$ cat src/rtl/start_pulse_ctrl.sv
// Start-pulse controller: synchronise, debounce, gate and hold-off
// for the optical sync-pulse generator trigger button.
module start_pulse_ctrl #(
  parameter int DEB_CYCLES     = 1000000,
  parameter int PULSE_CYCLES   = 200000000,
  parameter int HOLDOFF_CYCLES = 50000000,
  parameter int CNT_W          = 32,
  parameter int BTN_ACTIVE_LOW = 1
) (
  input  logic        st_clk,
  input  logic        st_rst_n,
  input  logic        st_button,
  input  logic        st_en,
  input  logic        st_mode,
  input  logic        st_done,
  input  logic        st_abort,
  output logic        st_o,
  output logic        st_busy,
  output logic        st_fault,
  output logic [15:0] st_count
);

  localparam int DEB_L =
    (DEB_CYCLES > 0) ? DEB_CYCLES - 1 : 0;
  localparam int PULSE_L =
    (PULSE_CYCLES > 0) ? PULSE_CYCLES - 1 : 0;
  localparam int HOLD_L =
    (HOLDOFF_CYCLES > 0) ? HOLDOFF_CYCLES - 1 : 0;

  localparam logic [CNT_W-1:0] DEB_LAST = CNT_W'(DEB_L);
  localparam logic [CNT_W-1:0] PULSE_LAST = CNT_W'(PULSE_L);
  localparam logic [CNT_W-1:0] HOLD_LAST = CNT_W'(HOLD_L);
  localparam logic [CNT_W-1:0] ONE = CNT_W'(1);

  typedef enum logic [1:0] {
    IDLE,
    ACTIVE,
    HOLDOFF
  } state_t;

  logic             sync1;
  logic             sync2;
  logic             pressed_sync;
  logic             deb_lvl;
  logic             deb_prev;
  logic [CNT_W-1:0] deb_cnt;
  logic             press_evt;

  state_t           state;
  state_t           state_n;
  logic [CNT_W-1:0] cnt;
  logic [CNT_W-1:0] cnt_n;
  logic             mode_q;
  logic             mode_n;
  logic             o_n;
  logic             busy_n;
  logic             fault_n;
  logic [15:0]      count_n;

  // Two-flop synchroniser for the raw button
  always_ff @(posedge st_clk) begin
    if (!st_rst_n) begin
      sync1 <= 1'b0;
      sync2 <= 1'b0;
    end else begin
      sync1 <= st_button;
      sync2 <= sync1;
    end
  end

  assign pressed_sync =
    (BTN_ACTIVE_LOW != 0) ? ~sync2 : sync2;

  // Debounce; level starts pressed so a held button needs a release first
  always_ff @(posedge st_clk) begin
    if (!st_rst_n) begin
      deb_lvl  <= 1'b1;
      deb_prev <= 1'b1;
      deb_cnt  <= '0;
    end else begin
      deb_prev <= deb_lvl;
      if (pressed_sync != deb_lvl) begin
        if (deb_cnt == DEB_LAST) begin
          deb_lvl <= pressed_sync;
          deb_cnt <= '0;
        end else begin
          deb_cnt <= deb_cnt + ONE;
        end
      end else begin
        deb_cnt <= '0;
      end
    end
  end

  assign press_evt = deb_lvl & ~deb_prev;

  // State and registered outputs
  always_ff @(posedge st_clk) begin
    if (!st_rst_n) begin
      state    <= IDLE;
      cnt      <= '0;
      mode_q   <= 1'b0;
      st_o     <= 1'b0;
      st_busy  <= 1'b0;
      st_fault <= 1'b0;
      st_count <= 16'd0;
    end else begin
      state    <= state_n;
      cnt      <= cnt_n;
      mode_q   <= mode_n;
      st_o     <= o_n;
      st_busy  <= busy_n;
      st_fault <= fault_n;
      st_count <= count_n;
    end
  end

  // Next state; abort beats done, done beats timeout
  always_comb begin
    state_n = state;
    cnt_n   = cnt;
    mode_n  = mode_q;
    o_n     = st_o;
    busy_n  = st_busy;
    fault_n = st_fault;
    count_n = st_count;
    unique case (state)
      IDLE: begin
        o_n    = 1'b0;
        busy_n = 1'b0;
        if (press_evt && st_en) begin
          state_n = ACTIVE;
          o_n     = 1'b1;
          busy_n  = 1'b1;
          count_n = st_count + 16'd1;
          fault_n = 1'b0;
          mode_n  = st_mode;
          cnt_n   = '0;
        end
      end
      ACTIVE: begin
        o_n    = 1'b1;
        busy_n = 1'b1;
        cnt_n  = cnt + ONE;
        if (st_abort || (mode_q && st_done)) begin
          state_n = HOLDOFF;
          o_n     = 1'b0;
          cnt_n   = '0;
        end else if (cnt == PULSE_LAST) begin
          state_n = HOLDOFF;
          o_n     = 1'b0;
          cnt_n   = '0;
          if (mode_q) fault_n = 1'b1;
        end
      end
      HOLDOFF: begin
        o_n    = 1'b0;
        busy_n = 1'b1;
        cnt_n  = cnt + ONE;
        if (cnt == HOLD_LAST) begin
          state_n = IDLE;
          busy_n  = 1'b0;
          cnt_n   = '0;
        end
      end
      default: begin
        state_n = IDLE;
        o_n     = 1'b0;
        busy_n  = 1'b0;
        cnt_n   = '0;
      end
    endcase
  end

endmodule
$ cat config.mk
export PLATFORM = asap7
export DESIGN_NAME = start_pulse_ctrl
export DESIGN_NICKNAME = d
export VERILOG_FILES = /design/src/rtl/start_pulse_ctrl.sv
export SDC_FILE = /design/constraint.sdc
export NUM_CORES = 1
export LEC_CHECK = 0
export ABC_AREA = 0
export BUFFER_PORTS_ARGS = -buffer_cell BUFx2_ASAP7_75t_R
export CORE_MARGIN = 0.75
export CORE_UTILIZATION = 50
export CORNER = TC
export DETAILED_ROUTE_END_ITERATION = 8
export PLACE_DENSITY = 0.71
export SETUP_SLACK_MARGIN = 10.0
export SLEW_MARGIN = 20
export SYNTH_ARGS = -nofsm -noshare
export SYNTH_HDL_FRONTEND = slang
export SYNTH_SLANG_ARGS = --single-unit
$ cat constraint.sdc
# times in ps, capacitances in fF
create_clock -name st_clk -period 514 [get_ports st_clk]
set_input_delay 102.8 -clock st_clk [delete_from_list [all_inputs] [get_ports st_clk]]
set_output_delay 102.8 -clock st_clk [all_outputs]
set_load 3 [all_outputs]
## Word level (Yosys, flattened, before mapping)

Cells that the tools add are included.
W data, S select, Z words.

- Add/sub/neg operators: 3
- Bitwise operators: 5
- Reduce and logical (&&, ||, !) cells: 10
- Mux-type cells: 21
- Equality and inequality tests: 12

Operator list:

| kind | count |
|---|---|
| $mux W32 | 4 |
| $pmux W32 S3 | 1 |
| $add A32 B1 Y32 const B | 2 |
| $eq A32 B20 Y1 const B | 1 |
| $eq A32 B26 Y1 const B | 1 |
| $eq A32 B28 Y1 const B | 1 |
| $add A16 B1 Y16 const B | 1 |
| $ne A2 B2 Y1 const B | 5 |
| $mux W1 | 8 |
| $mux W2 | 4 |
| $pmux W2 S3 | 1 |
| $reduce_and A5 Y1 | 1 |
| $not A1 Y1 | 4 |
| $pmux W1 S2 | 2 |
| $reduce_and A2 Y1 | 2 |
| $ne A3 B3 Y1 const B | 1 |
| $pmux W1 S3 | 1 |
| $reduce_and A3 Y1 | 1 |
| $reduce_or A3 Y1 | 1 |
| $eq A2 B1 Y1 const B | 1 |
| $eq A2 B2 Y1 const B | 1 |
| $logic_and A1 B1 Y1 | 2 |
| $logic_not A2 Y1 | 1 |
| $reduce_bool A2 Y1 | 1 |
| other kinds (3) | 3 |

- Bits in registers: 90

## Longest topological paths before layout

Gate-level depths: netlist (run 1).

- Depth in word-level cells: 5
- Gate-level depth with buffers: 8
- Gate-level depth less buffers: 5

## Worst setup path before layout (run 1)

No wires, ideal clock.

- Kind: register to register
- From: reg cnt[2]
- To: reg cnt[22]
- Slack: 170.3 ps
- Data arrival time: 325.8 ps
- Buffers on the path: 3
- Stages on the path, launching flop included: 9
- Cell sequence: DFFHQNx1 > OR5x1 > BUFx6f > OR5x1 > BUFx6f > OR4x1 > BUFx6f > XOR2x2 > OA21x2

- Word-level cells in the longest chain between the ends: 4

RTL lines:

| what | line | source |
|---|---|---|
| from (decl) | 51 | `logic [CNT_W-1:0] cnt;` |
| from (signal assigned) | 109 | `cnt <= cnt_n;` |
| $add A32 B1 Y32 / $eq A32 B28 Y1 (equally long branches) | 144, 159, 149 |  |
| $mux W32 | 149 | `end else if (cnt == PULSE_LAST) begin` |
| $mux W32 | 145 | `if (st_abort \|\| (mode_q && st_done)) begin` |
| $pmux W32 S3 * | 127 | `unique case (state)` |

Mark *: on every way between the ends. The rest lies on a longest branch, timed or not.
A chain may end at the register's enable or synchronous reset.

## Worst setup path in the final report (run 1)

Same ends and word-level chain as after synthesis.

==> impl_metrics.ini, run 1 <==
[timing]
period_share = 0.7857
setup_tns_ps = 0
rsz0062_at_grt = no
drv_slew = 0
setup_viol = 0
fin_skew_ps = 4.760
fmax_mhz = 2476
worst_slew_pin_slew_ps = 154.6
fin_hold_ws_ps = 49.27
period_needed_ps = 403.8
max_slew_margin = 0.5167
hold_viol = 0

[synthesis]
synth_ff_type = DFFHQNx1
synth_top_area_share = 0.4140
synth_fa_ha_area_frac = 0
synthTopCellsByCount = DFFHQNx1, INVx1, OR3x1
synth_comb_area_leader = simple AND/OR/NAND/NOR gates
synth-seq-cells = 90
synth_compound_area_frac = 0.1663
synth_area_leaders = DFFHQNx1, OA211x2, OR3x1
synth.avg_cell_area_um2 = 0.1343
netlist_area_um2 = 63.39
ys_seq_area_frac = 0.4140
yosysTopAreaCell = DFFHQNx1
async_flop_share = 0
yosys.area_share.simple = 0.3098
ys_warn_count = 1
synth_nets = 479
synthCells = 472
synth-xor-area-share = 0.04048
synth.most_common_cell = DFFHQNx1
netlist-cell-type-count = 29

[pwr]
powerDensity_nw_per_um2 = 5058
peakVddDrop_v = 0.003783
leakage_uw = 0.06159
finalPower_uw = 340.4

[final_layout]
final_nets = 490
area_growth_pct = 6.164
final_core_util = 0.5413
diodes = 0
final_cell_count_no_fill = 570
drive_gt1_frac = 0.2889

[detailed_routing]
avgRoutedWirePerCell_um = 1.782
ant_nets = 0
vias = 4142
remaining_drc_errors = 0
drtIter0Drc = 134
wirelength_mm = 1.016
routed_via_density = 7.267
drt_first_pass_iters = 3

[global_routing]
m2_usage = 0.1841
grt-busiest-layer = M2
grt_start_max_net_pins = 33
use_m4 = 0.01856
grt_overflow_total = 0
use_m3 = 0.1629
first_global_vias = 3979
grtUsageTotal = 0.08017
grt_first_pass_wirelength_mm = 1.756

[die]
io_pins = 26
core-area_um2 = 124.3
die_y_um = 12.76
dieArea_um2 = 162.8
row_count = 41
initial_core_util = 0.5099
die_x_um = 12.76

[placed_design]
place_hpwl_um = 703
dp.cells = 554
place.gp.congestion = 0.5219
io_buffer_count = 25

[setup_path]
arrival_ps = 456
cp_max_fo = 10
endpoint_kind = flip-flop
slowest_stage = OR5x1
critPathBufInv = 0
cpMostUsedCell = OR5x1
slowest_delay_ps = 85
cp_cell_sequence = OR5x1 > OR5x1 > OR4x1 > XOR2x2 > OA21x2
worst_setup_path_start_kind = flip-flop
crit_family = simple AND/OR/NAND/NOR gates
path_class = flip-flop to flip-flop
critPathRequiredTime_ps = 566

[cts]
cts-root-buf = BUFx4
hold_buffers = 0
worstSkewPairLatency_ps = 65
cts_buffers = 9
clock-sinks = 90
ctsLongestPathBuffers = 2
cts-htree-levels = 3
cts.clk_slew.worst_paths_ps = 27
cts-resized-gates = 0
cts_tree = built
postCtsSetupRepairBufs = 0

[worst_hold_path]
holdCritPathClass = flip-flop to flip-flop

[job]
cap_violations = 0

[run_status]
outcome = finished, final reports clean
-- state kept, by name, indices dropped and copies added, names as in the netlist --
name / flops
deb_cnt: 32
deb_prev: 1
st_fault: 1
st_o: 1
sync2: 1
st_count: 16
cnt: 32
deb_lvl: 1
state: 2
sync1: 1
mode_q: 1
st_busy: 1
-- cells by family after synthesis --
kind of cell,Yosys count
buf+inv,75
simple gates,205
flops,90
xor+xnor,16
compound gates,86
-- cell type report --
class                           count  area (µm²)
Fill cell                         611       57.04
Sequential cell                    90       26.24
Timing Repair Buffer               27       1.997
Tap cell                           82       2.391
Inverter                           48       2.100
Clock buffer                       13       1.604
Multi-Input combinational cell    307       32.75
Clock inverter                      3      0.2187
-- per-stage QoR --
step                      setup slack, ps  cell area [µm²]
after floorplan                     170.3            63.39
after global placement              120.6            65.48
after detailed placement            116.8            65.48
after CTS                           116.5            67.30
after global routing                103.4            67.30
final                               110.2            67.30
-- path summary, 6_finish.rpt --
path,cells after the start,start,slack (ps),endpoint
hold / removal,1,sync1,49,sync2
hold reg to reg,1,sync1,49,sync2
setup / recovery,5,cnt[2],110,cnt[22]
setup reg to reg,5,cnt[2],110,cnt[22]
-- placed cells by master (no fill, tap or decap), drive strengths merged --
cell and instances:
AOI211 2, AND5 6, OR2 17, XOR2 7
OA222 7, INV 51, AO22 1, AOI21 1
AO21 7, OR4 24, OR3 37, AND3 32
OA21 10, OA211 30, XNOR2 9, DFFHQN 90
OAI21 25, AND4 8, NAND2 33, OA31 2
NOR3 8, OR5 16, AND2 14, NOR2 10
AO31 1, BUF 40
-- where the power goes --
part	total, µW	internal [µW]	switching (µW)
Clock	130	60.2	69.4
Sequential	206	206	0.224
Combinational	4.73	1.36	3.34
Total	340	267	72.9
-- routing by layer --
metal | wire length (µm) | part of all wire
M7 | 0 | 0
M6 | 0 | 0
M5 | 27 | 0.027
M4 | 42 | 0.041
M3 | 515 | 0.51
M2 | 431 | 0.42
No activity file was read; power rests on OpenSTA's default activity.
==> inputs of run 2 (changes only) <==
--- a/config.mk
+++ b/config.mk
@@ -11,7 +11,7 @@
 export CORE_UTILIZATION = 50
 export CORNER = TC
 export DETAILED_ROUTE_END_ITERATION = 8
-export PLACE_DENSITY = 0.71
+export PLACE_DENSITY = 0.74
 export SETUP_SLACK_MARGIN = 10.0
 export SLEW_MARGIN = 20
 export SYNTH_ARGS = -nofsm -noshare
==> constraint.sdc (replaced) <==
# times in ps, capacitances in fF
create_clock -name st_clk -period 330 [get_ports st_clk]
set_input_delay 66 -clock st_clk [delete_from_list [all_inputs] [get_ports st_clk]]
set_output_delay 66 -clock st_clk [all_outputs]
set_load 3 [all_outputs]
==> impl_metrics.ini, run 2 (synthesis results as in run 1) <==
[cts]
ctsLongestPathBuffers = 2
clock-sinks = 90
cts_buffers = 9
cts-htree-levels = 3
cts.clk_slew.worst_paths_ps = 29
cts-root-buf = BUFx4
hold_buffers = 0
worstSkewPairLatency_ps = 67
cts_tree = built

[pwr]
power_frac_seq = 0.570
leakage_uw = 0.07081
peakVddDrop_v = 0.004666
switching_power_uw = 126.4
powerDensity_nw_per_um2 = 7870
p_clk_frac = 0.415
comb_power_share = 0.015
switching_share = 0.2248
p_int_uw = 436.0

[worst_hold_path]
holdCritPathClass = input port to flip-flop
worstHoldStart = st_button

[timing]
period_needed_ps = 313.5
fmax_mhz = 3190
setup_viol = 0
period_share = 0.9499
hold_viol = 0
worst_slew_pin_slew_ps = 74.45
setup_ws_ps = 16.52
max_slew_margin = 0.7673
fin_skew_ps = 5.128
rsz0062_at_grt = no
fin_hold_ws_ps = 14.32
drv_slew = 0

[global_routing]
m2_usage = 0.1868
use_m4 = 0.02173
grt-busiest-layer = M2
first_global_vias = 4212
grtUsageTotal = 0.08434
grt_start_max_net_pins = 33
grt_overflow_total = 0
use_m3 = 0.1760
grt_first_pass_wirelength_mm = 1.821

[detailed_routing]
drtIter0Drc = 101
wirelength_mm = 1.082
avgRoutedWirePerCell_um = 1.774
ant_nets = 0
drt_first_pass_iters = 4
routed_via_density = 7.182
remaining_drc_errors = 0
vias = 4381

[final_layout]
area_growth_pct = 12.74
final_nets = 530
final_core_util = 0.5748
drive_gt1_frac = 0.3504
diodes = 0
final_cell_mix = DFFHQNx1, INVx1, BUFx3, OR3x1, NAND2x1
reg_top3 = cnt x32, deb_cnt x32, st_count x16
final_common_cell = DFFHQNx1

[setup_path]
critPathRequiredTime_ps = 393
cp_cell_sequence = OR4x1 > OR5x1 > OR4x2 > OR3x1 > OA211x2
path_class = flip-flop to flip-flop
crit_path_start = cnt[7]
rrSetupSlack_ps = 17
crit_family = simple AND/OR/NAND/NOR gates
slowest_delay_ps = 67
endpoint_kind = flip-flop
slowest_stage = OR4x2
rr_startpoint = cnt[7]
worst_setup_path_start_kind = flip-flop
arrival_ps = 376
critPathBufInv = 0
cp_max_fo = 9

[placed_design]
io_buffer_count = 25
place_hpwl_um = 773.3
place_ws_ps = 4.845
place.gp.congestion = 0.5216

[die]
dieArea_um2 = 162.8
initial_core_util = 0.5099
core-area_um2 = 124.3
io_pins = 26
die_y_um = 12.76
die_x_um = 12.76
row_count = 41

[job]
cap_violations = 0

[run_status]
outcome = finished, final reports clean
==> run 2: layout make-up <==
| class | count | area (µm²) |
|---|---|---|
| well taps | 82 | 2.391 |
| repair buffers | 66 | 5.468 |
| fillers | 610 | 52.87 |
| multi-input cells | 308 | 33.07 |
| clock inverters | 4 | 0.4374 |
| flip-flops and latches | 90 | 26.24 |
| inverters | 48 | 2.100 |
| clock buffers | 12 | 1.764 |
==> run 2: power groups by stage <==
stage | clock (µW) | combinational (µW) | sequential (µW)
finish | 233 | 8.44 | 321
global route | 245 | 8.96 | 321
CTS | 234 | 8.41 | 321
detailed placement | 0 | 8.03 | 335
global placement | 0 | 7.92 | 335
floorplan | 0 | 5.83 | 335
==> run 2: routing by layer <==
| metal | wire (µm) | share of wire |
|---|---|---|
| M2 | 421 | 0.39 |
| M3 | 559 | 0.52 |
| M4 | 75 | 0.069 |
| M5 | 25 | 0.023 |
| M6 | 0 | 0 |
| M7 | 0 | 0 |
==> run 2: worst paths after layout <==
path / end / cells after the start
max: cnt[26] / 5
min: sync1 / 2
max reg2reg: cnt[26] / 5
min reg2reg: sync2 / 1
==> run 2: what timing repair did <==
item                       in CTS  in global routing
gates cloned                    1                  0
pin swaps                       1                  1
resized for setup               1                  3
setup buffers                   0                  1
hold endpoints to repair        0                  0
setup endpoints to repair      26                 21
==> run 2: through the flow <==
step / total power (µW) / TNS (ps) / std cells / cell area [µm²]
floorplan: 341.0 / -72.62 / 472 / 63.41
global placement: 343.0 / 0 / 592 / 68.86
detailed placement: 343.1 / 0 / 592 / 68.86
CTS: 563.6 / 0 / 609 / 71.30
global route: 574.9 / 0 / 610 / 71.47
finish: 562.5 / 0 / 610 / 71.47
==> inputs of run 3 (changes only) <==
--- a/config.mk
+++ b/config.mk
@@ -7,11 +7,13 @@
 export LEC_CHECK = 0
 export ABC_AREA = 0
 export BUFFER_PORTS_ARGS = -buffer_cell BUFx2_ASAP7_75t_R
+export CELL_PAD_IN_SITES_DETAIL_PLACEMENT = 1
+export CELL_PAD_IN_SITES_GLOBAL_PLACEMENT = 1
 export CORE_MARGIN = 0.75
-export CORE_UTILIZATION = 50
+export CORE_UTILIZATION = 44
 export CORNER = TC
 export DETAILED_ROUTE_END_ITERATION = 8
-export PLACE_DENSITY = 0.74
+export PLACE_DENSITY = 0.79
 export SETUP_SLACK_MARGIN = 10.0
 export SLEW_MARGIN = 20
 export SYNTH_ARGS = -nofsm -noshare
==> impl_metrics.ini, run 3 (synthesis results as in run 1) <==
[setup_path]
endpoint_kind = flip-flop
path_class = flip-flop to flip-flop
slowest_delay_ps = 62
critPathBufInv = 0
worst_setup_path_start_kind = flip-flop
crit_family = simple AND/OR/NAND/NOR gates
rrSetupSlack_ps = 20
rr_startpoint = cnt[23]
critPathRequiredTime_ps = 391
cp_cell_sequence = OR4x1 > OR4x1 > OR5x1 > OA31x2 > OA211x2
cpMostUsedCell = OR4x1
slowest_stage = DFFHQNx1
arrival_ps = 371
r2r_cells = 5
r2r_end = cnt[18]
cp_max_fo = 16

[cts]
cts_buffers = 9
cts-root-buf = BUFx4
clock-sinks = 90
worstSkewPairLatency_ps = 66
hold_buffers = 0
ctsLongestPathBuffers = 2
cts_tree = built
cts-htree-levels = 3
cts.clk_slew.worst_paths_ps = 27

[final_layout]
diodes = 0
n_fill_cell = 927
final_nets = 529
fin_area_um2 = 70.89
final_cell_mix = DFFHQNx1, INVx1, BUFx3, OR3x1, NAND2x1
final_common_cell = DFFHQNx1
drive_gt1_frac = 0.3460
area_growth_pct = 11.82
reg_top3 = cnt x32, deb_cnt x32, st_count x16

[detailed_routing]
vias = 4450
wirelength_mm = 1.179
highest_layer = M5
drt_first_pass_iters = 4
avgRoutedWirePerCell_um = 1.920
remaining_drc_errors = 0
wl_m3_um = 618
route.m4.wl_um = 57
routed_via_density = 7.248
ant_nets = 0
drt-m2-wl_um = 469
drtIter0Drc = 95

[global_routing]
grt_start_max_net_pins = 33
grtUsageTotal = 0.08319
first_global_vias = 4328
grt_first_pass_wirelength_mm = 1.961
grt_overflow_total = 0

[die]
io_pins = 26
initial_core_util = 0.4451
core-area_um2 = 142.4
row_count = 44
dieArea_um2 = 182.3
die_y_um = 13.50
die_x_um = 13.50

[placed_design]
place_ws_ps = 11.81
place.gp.congestion = 0.5446
postPlaceCellArea_um2 = 69.04
io_buffer_count = 25
place_hpwl_um = 857.5

[job]
cap_violations = 0

[timing]
fmax_mhz = 3228
setup_viol = 0
rsz0062_at_grt = no
fin_skew_ps = 4.590
drv_slew = 0
max_slew_margin = 0.7535
hold_viol = 0
worst_slew_pin_slew_ps = 78.88
setup_ws_ps = 20.26
period_needed_ps = 309.7
period_share = 0.9386
setup_tns_ps = 0

[run_status]
outcome = finished, final reports clean

[pwr]
p_clk_frac = 0.358
peakVddDrop_v = 0.001848
switching_power_uw = 119.0
switching_share = 0.2318
finalPower_uw = 513.5
p_int_uw = 394.4
powerDensity_nw_per_um2 = 7243
leakage_uw = 0.06936
comb_power_share = 0.017
power_frac_seq = 0.625

[worst_hold_path]
whs_endpoint = sync1
worstHoldStart = st_button
hold_depth = 2
holdCritPathClass = input port to flip-flop
## run 3: worst reg2reg max path: stages (launching register included)
cell	delay, ps
DFFHQNx1	62
OR4x1	47
OR4x1	39
OR5x1	62
OA31x2	53
OA211x2	44
## run 3: metrics by stage
| stage | hold slack, ps | cells | util |
|---|---|---|---|
| after global routing | 10.06 | 614 | 0.4977 |
| final | 15.79 | 614 | 0.4977 |
| after global placement | 49.21 | 598 | 0.4847 |
| after detailed placement | 49.32 | 598 | 0.4847 |
| after CTS | 13.77 | 614 | 0.4971 |
| after floorplan | 48.86 | 472 | - |
## run 3: power groups by stage
stage | Sequential [µW] | Clock (µW) | Combinational [µW]
floorplan | 335 | 0 | 5.83
global placement | 335 | 0 | 8.21
detailed placement | 335 | 0 | 8.25
CTS | 321 | 186 | 8.76
global route | 321 | 195 | 9.27
finish | 321 | 184 | 8.83
## run 3: worst max path at each step
stage	from	to	slack, ps	depth (start not counted)
after detailed placement	cnt[7]	cnt[22]	12	5
after floorplan	cnt[0]	cnt[22]	-12	8
after global routing	cnt[7]	cnt[25]	11	6
final	cnt[23]	cnt[18]	20	5
after CTS	cnt[7]	cnt[22]	12	5
after global placement	cnt[7]	cnt[22]	15	5
## run 3: layout make-up
| class | instances | area [µm²] | share of cell area |
|---|---|---|---|
| Multi-Input combinational cell | 308 | 33.05 | 0.4663 |
| Clock buffer | 12 | 1.268 | 0.01789 |
| Clock inverter | 3 | 0.2770 | 0.003908 |
| Tap cell | 88 | 2.566 | 0.03620 |
| Timing Repair Buffer | 65 | 5.380 | 0.07589 |
| Sequential cell | 90 | 26.24 | 0.3702 |
| Inverter | 48 | 2.100 | 0.02962 |
## run 3: timing repair
item	in CTS	in global routing
setup buffers	0	0
endpoints found under the setup margin	1	24
pin swaps	1	0
gates cloned	1	0
resized for setup	0	3
## run 3: routing by layer
layer  up-vias  GRT usage
M1        1796          -
M2        2480     0.1820
M3         140     0.1738
M4          34    0.02107
M5           0    0.02602
M6           0          0
M7           -          0
